## src/rtl/display_pkg.sv

```systemverilog
// Shared constants and state type for the display colour decoder.
package display_pkg;

  localparam int CYCLEWIDTH = 8;
  localparam int NUM_CH     = 3;

  typedef enum logic {
    IDLE  = 1'b0,
    ACCUM = 1'b1
  } dec_state_e;

endpackage

```

## src/rtl/display_color_channel_counter.sv

```systemverilog
// One colour channel: counts "on" sweep samples and converts the tally back
// into a channel value (count-1, with counts of 0 or 1 mapping to 0).
module display_color_channel_counter #(
  parameter int cyclewidth = 8
) (
  input  logic                  clk,
  input  logic                  rst,
  input  logic                  i_load,
  input  logic                  i_acc,
  input  logic                  i_bit,
  output logic [cyclewidth-1:0] o_value
);

  logic [cyclewidth:0] r_count;
  logic [cyclewidth:0] w_sum;
  logic [cyclewidth:0] w_dec;

  // A sweep-start sample replaces the old tally instead of adding to it.
  assign w_sum = (i_load ? '0 : r_count) + {{cyclewidth{1'b0}}, i_bit};
  assign w_dec = w_sum - {{cyclewidth{1'b0}}, 1'b1};
  assign o_value = (w_sum <= {{cyclewidth{1'b0}}, 1'b1}) ? '0 : w_dec[cyclewidth-1:0];

  always_ff @(posedge clk) begin
    if (rst)                 r_count <= '0;
    else if (i_load | i_acc) r_count <= w_sum;
  end

endmodule

```

## src/rtl/display_color_decoder.sv

```systemverilog
// Recovers a pixel from a PWM-style sweep of per-channel on/off bits.
// Optional sweep-order checking: define DISPLAY_COLOR_DECODER_SEQCHECK_EN.
module display_color_decoder
  import display_pkg::*;
#(
  parameter int cyclewidth = CYCLEWIDTH
) (
  input  logic                    clk,
  input  logic                    rst,
  input  logic                    in_valid,
  input  logic [cyclewidth-1:0]   cycle,
  input  logic [2:0]              rgb,
  output logic [3*cyclewidth-1:0] pixel,
  output logic                    out_valid,
  output logic                    seq_error
);

  localparam logic [cyclewidth-1:0] LAST = '1;

  dec_state_e                          r_state;
  logic [NUM_CH-1:0][cyclewidth-1:0]   r_pixel;
  logic                                r_out_valid;
  logic [NUM_CH-1:0][cyclewidth-1:0]   w_chan;
  logic                                w_start;
  logic                                w_in_accum;
  logic                                w_bad;
  logic                                w_acc;
  logic                                w_last;

  assign w_start    = in_valid & (cycle == '0);
  assign w_in_accum = in_valid & (r_state == ACCUM) & (cycle != '0);
  assign w_acc      = w_in_accum & ~w_bad;
  assign w_last     = w_acc & (cycle == LAST);

`ifdef DISPLAY_COLOR_DECODER_SEQCHECK_EN
  logic [cyclewidth-1:0] r_expected;
  logic                  r_seq_error;
  logic                  w_err;

  assign w_bad     = w_in_accum & (cycle != r_expected);
  // Restarting an unfinished sweep is also reported as a sequence fault.
  assign w_err     = w_bad | (w_start & (r_state == ACCUM));
  assign seq_error = r_seq_error;

  always_ff @(posedge clk) begin
    if (rst) begin
      r_expected  <= '0;
      r_seq_error <= 1'b0;
    end else begin
      r_seq_error <= w_err;
      if (w_start)    r_expected <= {{(cyclewidth-1){1'b0}}, 1'b1};
      else if (w_acc) r_expected <= r_expected + 1'b1;
    end
  end
`else
  assign w_bad     = 1'b0;
  assign seq_error = 1'b0;
`endif

  genvar g;
  generate
    for (g = 0; g < NUM_CH; g++) begin : g_ch
      display_color_channel_counter #(.cyclewidth(cyclewidth)) u_cnt (
        .clk     (clk),
        .rst     (rst),
        .i_load  (w_start),
        .i_acc   (w_acc),
        .i_bit   (rgb[g]),
        .o_value (w_chan[g])
      );
    end
  endgenerate

  always_ff @(posedge clk) begin
    if (rst) begin
      r_state     <= IDLE;
      r_pixel     <= '0;
      r_out_valid <= 1'b0;
    end else begin
      r_out_valid <= w_last;
      if (w_start)     r_state <= ACCUM;
      else if (w_last) begin
        r_state <= IDLE;
        r_pixel <= w_chan;
      end else if (w_bad) r_state <= IDLE;
    end
  end

  assign pixel     = r_pixel;
  assign out_valid = r_out_valid;

endmodule

```

## config.mk

```make
export PLATFORM = ihp-sg13g2
export DESIGN_NAME = display_color_decoder
export DESIGN_NICKNAME = d
export VERILOG_FILES = /design/src/rtl/display_pkg.sv /design/src/rtl/display_color_channel_counter.sv /design/src/rtl/display_color_decoder.sv
export SDC_FILE = /design/constraint.sdc
export NUM_CORES = 1
export LEC_CHECK = 0
export BUFFER_PORTS_ARGS = -buffer_cell sg13g2_buf_2
export CAP_MARGIN = 25
export CORE_MARGIN = 35
export CORE_UTILIZATION = 63
export CTS_CLUSTER_DIAMETER = 30
export DETAILED_ROUTE_END_ITERATION = 10
export PLACE_DENSITY = 0.95
export SYNTH_ARGS = -nofsm -noshare
export SYNTH_HDL_FRONTEND = slang
export SYNTH_SLANG_ARGS = --single-unit
```

## constraint.sdc

```tcl
create_clock -name clk -period 3.1 [get_ports clk]
set_clock_uncertainty 0.1 [all_clocks]
set_input_delay 0.62 -clock clk [delete_from_list [all_inputs] [get_ports clk]]
set_output_delay 0.62 -clock clk [all_outputs]
set_load 0.005 [all_outputs]
```

==> results of run 1 <==
## cell families (layout without fill, tap and decap cells)
logic type             Yosys count  count (layout)  share of synthesized area (%)
AND/OR/NAND/NOR                186             186                           28.9
AO/OA/AOI/OAI                   69              69                           11.4
flip-flops                      53              53                           44.4
buffers and inverters           37              84                           5.36
XOR/XNOR                        29              29                           7.19
multiplexers                     8               8                           2.48
other                            2              54                          0.248
## path summary, 6_finish.rpt
check | endpoint | slack, ns | cells past startpoint
worst max-delay path | pixel[23]$_SDFFE_PP0P_ | 1.26 | 8
worst min-delay path | pixel[1]$_SDFFE_PP0P_ | 0.18 | 2
worst max register to register | pixel[0]$_SDFFE_PP0P_ | 1.60 | 6
worst min register to register | pixel[1]$_SDFFE_PP0P_ | 0.18 | 2
## cell type report
class / count / area (um^2) / share of cell area, %
clock buffers: 9 / 131 / 1.97
multi-input cells: 292 / 2930 / 44.1
clock inverters: 3 / 16.3 / 0.246
repair buffers: 63 / 526 / 7.93
tie cells: 54 / 392 / 5.90
flip-flops and latches: 53 / 2600 / 39.1
inverters: 9 / 50.8 / 0.765
## stage by stage
| step | hold WS [ns] | util [%] | power (W) |
|---|---|---|---|
| after global placement | 0.172 | 74.5 | 0.000976 |
| after floorplan | 0.170 | - | 0.000964 |
| after global routing | 0.200 | 76.2 | 0.00125 |
| after detailed placement | 0.175 | 74.5 | 0.000978 |
| final | 0.185 | 76.2 | 0.00122 |
| after CTS | 0.188 | 76.2 | 0.00122 |
## registers in the layout, summed over array words and instances, names as in the netlist
register and count:
r_state 1, out_valid 1, g_ch.u_cnt.r_count 27, pixel 24
## critical path: cells and delay by family
family | cells | cell delay, ns
buffers and inverters | 3 | 0.47
AND/OR/NAND/NOR | 3 | 0.54
AO/OA/AOI/OAI | 2 | 0.21
## power by group
group,internal (W),switching (W),total (W)
Clock,0.000110,0.000143,0.000253
Combinational,0.0000144,0.0000321,0.0000465
Sequential,0.000921,0.0000000775,0.000921
## layout by cell type (no fill, tap or decap), types with 2 or more instances in the layout
| cell | n |
|---|---|
| xor2_1 | 13 |
| mux2_1 | 8 |
| a22oi_1 | 8 |
| nand3b_1 | 3 |
| and4_1 | 6 |
| nand3_1 | 18 |
| nand2_2 | 3 |
| nand2b_1 | 7 |
| nand2_1 | 40 |
| or3_1 | 6 |
| or4_1 | 3 |
| nor2_1 | 48 |
| buf_2 | 38 |
| nor2b_1 | 3 |
| a21o_1 | 6 |
| buf_1 | 25 |
| nand4_1 | 11 |
| and2_1 | 8 |
| xnor2_1 | 16 |
| dfrbpq_1 | 53 |
| a21oi_1 | 17 |
| o21ai_1 | 37 |
| nor4_1 | 8 |
| or2_1 | 2 |
| and3_1 | 5 |
| inv_1 | 11 |
| tiehi | 53 |
| nor3_1 | 11 |
| buf_4 | 9 |
## per-layer routing
metal / GRT usage (%) / up-vias / part of all wire, %
Metal5: 0 / - / 0.11
Metal1: - / 1504 / -
Metal4: 0.234 / 2 / 7.0
Metal2: 15.1 / 1323 / 55
Metal3: 7.77 / 132 / 38
==> qor.yml, run 1 <==
clock_tree:
  numCtsBuffers: 9
  clockRootBuffer: "buf_4"
  cts_resized: 0
  htree_levels: 3
  holdBufCountCts: 0
  cts_sinks: 53
  path_clk_slew_ns: 0.05
  cts_setup_buffers: 0
  clock_latency_ns: 0.23
  clockBufferDepth: 2
  cts_tree: "done"
routing:
  drt-pass1-iter-count: 4
  drt-initial-drc-count: 257
  wl_um: 11400
  via_per_inst: 6.13
  wl_metal2_um: 6250
  wl_per_cell_um: 23.7
  metal4_length_um: 802
  drtAntennaViolNets: 0
  vias: 2961
  metal3_length_um: 4360
  drc: 0
floorplan:
  start_util_pct: 67.2
  fp.coreArea_um2: 8710
  num_rows: 24
  ioPinCount: 40
  die_h_um: 166
  taps: 0
  dieArea_um2: 27700
  die_w_um: 166
logic_synthesis:
  synth.top_cell.area_share_pct: 44.4
  synth_largest_area_cell: "dfrbpq_1"
  synth_seq_area_share_pct: 44.4
  synth.most_common_cell: "dfrbpq_1"
  syn_avg_cell_area_um2: 15.2
  synth_top_flop_cell: "dfrbpq_1"
  synth_area_um2: 5850
  synth_area_leaders: "dfrbpq_1 (44%), nor2_1 (6.0%), o21ai_1 (5.7%), nand2_1 (5.0%), xnor2_1 (4.0%)"
  ys_seq_elements: 53
  synth_top_cells_by_count: "dfrbpq_1 (53), nor2_1 (48), nand2_1 (40)"
  synthDistinctLibCells: 37
  synth_cells: 384
  ys_warn_count: 1
timing:
  rsz0062_at_grt: "no"
  setup_viol: 0
  finalHoldViolCount: 0
  tightestPinTransition_ns: 0.313
  drv_fanout: 0
  slew_headroom_pct: 87.5
  finalCritPeriodShare_pct: 59.3
  slew_violations: 0
  clock.fmax_mhz: 544
  setup_tns_ns: 0
  fin_ws_ns: 1.26
  period_needed_ns: 1.84
placement:
  dp_hpwl_um: 9270
  placed_area_um2: 6490
  placedCellCount: 471
  port_buffers: 38
  post-place-ws_ns: 1.03
  gp_congestion: 0.500
run_status:
  status: "finished clean"
global_routing:
  grt_usage_pct: 5.57
  antenna_found_initial: 0
  first_global_vias: 2922
  grt_remaining_overflow: 0
  grt_max_degree: 9
  grt_pass1_wl_um: 18500
layout:
  final_net_count: 496
  areaGrowthSynthToFinish_pct: 13.5
  nFillCells: 376
  antennaDiodeCount: 0
  design_area_um2: 6640
  final_cells: 483
  drive_gt1_share_pct: 11.4
setup_path:
  path_common_cell: "buf_1"
  path_max_fanout: 8
  path_class: "in -> reg"
  max_stage_delay_ns: 0.24
  startpoint: "cycle[0]"
  endpoint_kind: "flip-flop"
  cp.required_ns: 3.10
  crit_arrival_ns: 1.84
  worstPathCellList: "buf_2 -> nor4_2 -> and4_1 -> buf_1 -> buf_1 -> nor3_1 -> a21o_1 -> o21ai_1"
  startpoint_type: "primary input"
  slowest_stage: "and4_1"
  rr_startpoint: "g_ch[0].u_cnt.r_count[1]$_SDFFE_PP0P_"
pwr:
  power.density_nw_per_um2: 184
  vdd_drop_max_uv: 3080
  leakage_nw: 163
hold_path:
  hold_class: "reg -> reg"
  hp-start: "pixel[1]$_SDFFE_PP0P_"
flow_run:
  maxCapViolations: 0
(Power assumes the default switching activity.)
==> run 2: changes to the inputs <==
Settings changed: ABC_AREA from default to 1, CORE_UTILIZATION 63 to 59, PLACE_DENSITY 0.95 to 0.91.
Clock period 3.1 ns to 1.85 ns, I/O delays scaled along.
==> qor.yml, run 2 <==
setup_path:
  path_class: "in -> reg"
  reg2reg_depth: 10
  worstPathCellList: "buf_16 -> nor2_2 -> nand2_2 -> nor2_2 -> nand2_2 -> buf_8 -> nand3_1 -> nor3_2 -> xor2_1 -> buf_1 -> nand3_1 -> nor2_2 -> nand2_2 -> o21ai_1 -> nand3_1 -> o21ai_1"
  max_stage_delay_ns: 0.19
  endpoint_kind: "flip-flop"
  crit_arrival_ns: 2.18
  startpoint_type: "primary input"
  path_max_fanout: 8
  cp.required_ns: 1.85
  slowest_stage: "xor2_1"
floorplan:
  die_h_um: 170
  start_util_pct: 62.7
  dieArea_um2: 28900
  taps: 0
  ioPinCount: 40
  num_rows: 25
  die_w_um: 170
  fp.coreArea_um2: 9430
logic_synthesis:
  synthDistinctLibCells: 25
  synth.top_cell.area_share_pct: 43.9
  synth_top_cells_by_count: "nand2_1 (99), a21oi_1 (59), dfrbpq_1 (53)"
  ys_warn_count: 1
  synth_top_flop_cell: "dfrbpq_1"
  synth_cells: 434
  synth.most_common_cell: "nand2_1"
  synth_seq_area_share_pct: 43.9
  ys_seq_elements: 53
  synth_largest_area_cell: "dfrbpq_1"
  synth_area_um2: 5910
  synth_area_leaders: "dfrbpq_1 (44%), nand2_1 (12%), a21oi_1 (9.0%), nand3_1 (4.9%), nor2_1 (4.7%)"
  syn_avg_cell_area_um2: 13.6
layout:
  largest_reg_flops: 27
  final_net_count: 706
  drive_gt1_share_pct: 23.8
  antennaDiodeCount: 0
  nFillCells: 185
  top_register: "g_ch.u_cnt.r_count"
  layout_commonest_cell: "buf_1"
  layout_common_cells: "buf_1 (146), nand2_1 (76), dfrbpq_1 (53), tiehi (53), buf_2 (50)"
  areaGrowthSynthToFinish_pct: 42.6
placement:
  gp_congestion: 0.524
  dp_hpwl_um: 11100
  port_buffers: 38
routing:
  via_per_inst: 7.09
  drc: 0
  drt-pass1-iter-count: 6
  wl_per_cell_um: 33.9
  wl_um: 23500
  drtAntennaViolNets: 0
  drt-initial-drc-count: 842
  vias: 4911
global_routing:
  first_global_vias: 3914
  antenna_found_initial: 0
  grt_remaining_overflow: 0
  grt_max_degree: 9
  grt_usage_pct: 8.32
  grt_pass1_wl_um: 27500
pwr:
  power.density_nw_per_um2: 257
  finalPower_w: 0.00217
  leakage_nw: 152
  vdd_drop_max_uv: 7670
timing:
  slew_headroom_pct: 89.9
  finalHoldViolCount: 0
  setup_tns_ns: -6.60
  tightestPinTransition_ns: 0.254
  finalCritPeriodShare_pct: 118
  clock.fmax_mhz: 458
  rsz0062_at_grt: "yes"
  fin_ws_ns: -0.332
  drv_fanout: 0
  slew_violations: 0
  period_needed_ns: 2.18
  setup_viol: 40
clock_tree:
  holdBufCountCts: 0
  cts_tree: "done"
  numCtsBuffers: 9
  htree_levels: 3
  cts_sinks: 53
  clockRootBuffer: "buf_4"
  path_clk_slew_ns: 0.05
  clock_latency_ns: 0.24
  clockBufferDepth: 2
run_status:
  status: "finished, violations left"
  violations: "negative setup slack"
flow_run:
  maxCapViolations: 0
hold_path:
  hold_class: "reg -> reg"
  hold_path_depth: 2
[run 2: critical path, delay by kind of cell]
kind	cells	cell delay (ns)
simple gates	10	1.04
compound gates	2	0.30
buf+inv	3	0.28
xor+xnor	1	0.19
[run 2: cell families after synthesis]
family | after synthesis | synth area share [%]
buffers and inverters | 56 | 6.56
other | 2 | 0.245
AND/OR/NAND/NOR | 217 | 31.0
flip-flops | 53 | 43.9
AO/OA/AOI/OAI | 85 | 13.1
XOR/XNOR | 21 | 5.15
[run 2: through the flow]
step	util (%)	worst slack [ns]	hold WS [ns]	cell area [um^2]	cells
global placement	79.1	-0.149	0.190	7460	629
CTS	84.0	-0.000386	0.197	7930	665
detailed placement	79.1	-0.268	0.189	7460	629
floorplan	-	0.00123	0.179	6300	486
finish	89.4	-0.332	0.227	8440	693
global route	89.4	-0.360	0.232	8440	693
[run 2: worst paths after layout]
kind,slack (ns),startpoint,end
worst max-delay path,-0.33,cycle[0],pixel[7]$_SDFFE_PP0P_
worst min-delay path,0.23,pixel[2]$_SDFFE_PP0P_,pixel[2]$_SDFFE_PP0P_
worst max register to register,-0.14,g_ch[0].u_cnt.r_count[0]$_SDFFE_PP0P_,pixel[7]$_SDFFE_PP0P_
worst min register to register,0.23,pixel[2]$_SDFFE_PP0P_,pixel[2]$_SDFFE_PP0P_
[run 2: final cells by class]
cell class,count,area (um^2),area share (%)
multi-input cells,323,3140,37.2
flip-flops and latches,53,2600,30.8
repair buffers,213,1950,23.1
tie cells,54,392,4.65
inverters,38,212,2.52
clock buffers,9,131,1.55
clock inverters,3,16.3,0.194
[run 2: power by group]
part / switching, W / total, W / internal (W)
sequential: 0.00000116 / 0.00154 / 0.00154
clock: 0.000299 / 0.000485 / 0.000186
combinational: 0.0000866 / 0.000142 / 0.0000554
total: 0.000387 / 0.00217 / 0.00178
[run 2: per-layer routing]
metal,global-route usage [%],wire [um],up-vias
Metal1,-,-,1902
Metal2,22.2,8880,2209
Metal3,11.4,8980,713
Metal4,0.919,5250,87
Metal5,0,391,-
[run 2: what timing repair did]
item | 4_1_cts | 5_1_grt
setup buffers | 24 | 36
endpoints found under the setup margin | 11 | 30
pin swaps | 19 | 45
resized for setup | 16 | 66
==> run 3: changes to the inputs <==
Settings changed: CORE_UTILIZATION 59 to 60, CTS_BUF_LIST from default to sg13g2_buf_4, PLACE_DENSITY 0.91 to 0.92.
==> qor.yml, run 3 (synthesized netlist as in run 2, its figures left out) <==
clock_tree:
  cts_tree: "done"
  clockRootBuffer: "buf_4"
  clock_latency_ns: 0.26
  path_clk_slew_ns: 0.07
  htree_levels: 3
  clockBufferDepth: 2
  numCtsBuffers: 9
  cts_sinks: 53
  holdBufCountCts: 0
layout:
  antennaDiodeCount: 0
  seq_area_um2: 2600
  layout_common_cells: "buf_1 (131), nand2_1 (83), a21oi_1 (53), dfrbpq_1 (53), tiehi (53)"
  final_net_count: 684
  drive_gt1_share_pct: 21.9
  nFillCells: 235
  final_util_pct: 87.5
  top_register: "g_ch.u_cnt.r_count"
  multi_input_area_um2: 3080
  design_area_um2: 8180
  largest_reg_flops: 27
  layout_commonest_cell: "buf_1"
  areaGrowthSynthToFinish_pct: 38.2
  final_cells: 671
timing:
  finalCritPeriodShare_pct: 128
  slew_violations: 0
  setup_tns_ns: -9.43
  clock.fmax_mhz: 423
  fin_ws_ns: -0.516
  tightestPinTransition_ns: 0.253
  slew_headroom_pct: 89.9
  finalHoldViolCount: 0
  setup_viol: 36
  rsz0062_at_grt: "yes"
  period_needed_ns: 2.37
  drv_fanout: 0
setup_path:
  startpoint: "cycle[0]"
  path_common_cell: "nand2_1"
  max_stage_delay_ns: 0.13
  endpoint_kind: "flip-flop"
  worstPathCellList: "buf_16 -> nor2_2 -> nand2_2 -> nor2_2 -> nand2_2 -> buf_8 -> nand2_1 -> nand2_1 -> nand2_1 -> buf_1 -> nand2_1 -> nor2_1 -> nand2_1 -> nor2_1 -> nand2_1 -> nor2_2 -> nand2_2 -> buf_2 -> nand3_1 -> a21oi_1"
  path_max_fanout: 7
  rr_startpoint: "g_ch[1].u_cnt.r_count[0]$_SDFFE_PP0P_"
  startpoint_type: "primary input"
  slowest_stage: "buf_1"
  cp.required_ns: 1.88
  r2r_end: "pixel[10]$_SDFFE_PP0P_"
  r2r_slack_ns: -0.27
  path_class: "in -> reg"
  reg2reg_depth: 15
  crit_arrival_ns: 2.40
  critPathCapture: "pixel[10]$_SDFFE_PP0P_"
pwr:
  pwr-share-seq_pct: 71.0
  switchingPower_w: 0.000393
  leakage_nw: 151
  power.density_nw_per_um2: 266
  vdd_drop_max_uv: 4320
  pwr-share-comb_pct: 6.4
  power.share.switching_pct: 18.1
  internal-power_w: 0.00178
  clock_power_share_pct: 22.6
run_status:
  status: "finished, violations left"
  violations: "negative setup slack"
routing:
  metal3_length_um: 8660
  drt-pass1-iter-count: 6
  wl_metal2_um: 9120
  vias: 4879
  wl_per_cell_um: 36.2
  drtAntennaViolNets: 0
  via_per_inst: 7.27
  drt-initial-drc-count: 734
  metal4_length_um: 5980
  wl_um: 24300
  drc: 0
floorplan:
  ioPinCount: 40
  die_h_um: 169
  start_util_pct: 63.3
  taps: 0
  num_rows: 25
  dieArea_um2: 28700
  die_w_um: 169
  fp.coreArea_um2: 9340
placement:
  post-place-ws_ns: -0.395
  gp_congestion: 0.501
  placedCellCount: 633
  dp_hpwl_um: 12200
  placed_area_um2: 7490
  port_buffers: 38
hold_path:
  hp-start: "rst"
  hold_class: "in -> reg"
global_routing:
  antenna_found_initial: 0
  grt_usage_pct: 9.08
  grt_remaining_overflow: 0
  grt_max_degree: 9
  grt_pass1_wl_um: 29400
  first_global_vias: 4113
flow_run:
  maxCapViolations: 0
## run 3: cell type report
type / instances / share of cell area, %
Multi-Input combinational cell: 323 / 37.7
Clock inverter: 3 / 0.200
Tie cell: 54 / 4.79
Clock buffer: 9 / 1.60
Inverter: 38 / 2.62
Sequential cell: 53 / 31.8
Timing Repair Buffer: 191 / 21.3
## run 3: critical path, delay by kind of cell
family	cells	cell delay, ns
simple gates	15	1.49
buf+inv	4	0.43
compound gates	1	0.11
## run 3: worst min-delay path by stage
stage | endpoint | slack [ns] | cells after the start
finish | pixel[11]$_SDFFE_PP0P_ | 0.22 | 2
global route | pixel[11]$_SDFFE_PP0P_ | 0.22 | 2
detailed placement | pixel[7]$_SDFFE_PP0P_ | 0.20 | 2
CTS | pixel[11]$_SDFFE_PP0P_ | 0.19 | 2
global placement | pixel[7]$_SDFFE_PP0P_ | 0.19 | 2
floorplan | r_state$_SDFFE_PP0P_ | 0.18 | 2
## run 3: power groups by stage
stage	sequential [W]	combinational [W]	clock (W)
floorplan	0.00157	0.0000521	0
global route	0.00154	0.000145	0.000518
CTS	0.00154	0.000107	0.000449
finish	0.00154	0.000140	0.000490
detailed placement	0.00157	0.0000893	0
global placement	0.00157	0.0000836	0
## run 3: per-stage QoR
stage / hold slack (ns) / power [W]
finish: 0.223 / 0.00217
global route: 0.217 / 0.00220
CTS: 0.194 / 0.00210
detailed placement: 0.195 / 0.00166
global placement: 0.186 / 0.00165
floorplan: 0.179 / 0.00162
## run 3: repair_timing
item                                    in CTS  in global routing
cloned                                       0                  0
setup buffers                               10                 19
gates resized for setup                     24                 35
pin swaps                                   15                 29
endpoints found under the setup margin      22                 26
## run 3: layer usage
| metal | GRT usage, % | vias up | part of all wire [%] |
|---|---|---|---|
| Metal4 | 3.24 | 102 | 25 |
| Metal3 | 11.7 | 731 | 36 |
| Metal5 | 0 | - | 2.2 |
| Metal1 | - | 1864 | - |
| Metal2 | 22.9 | 2182 | 38 |
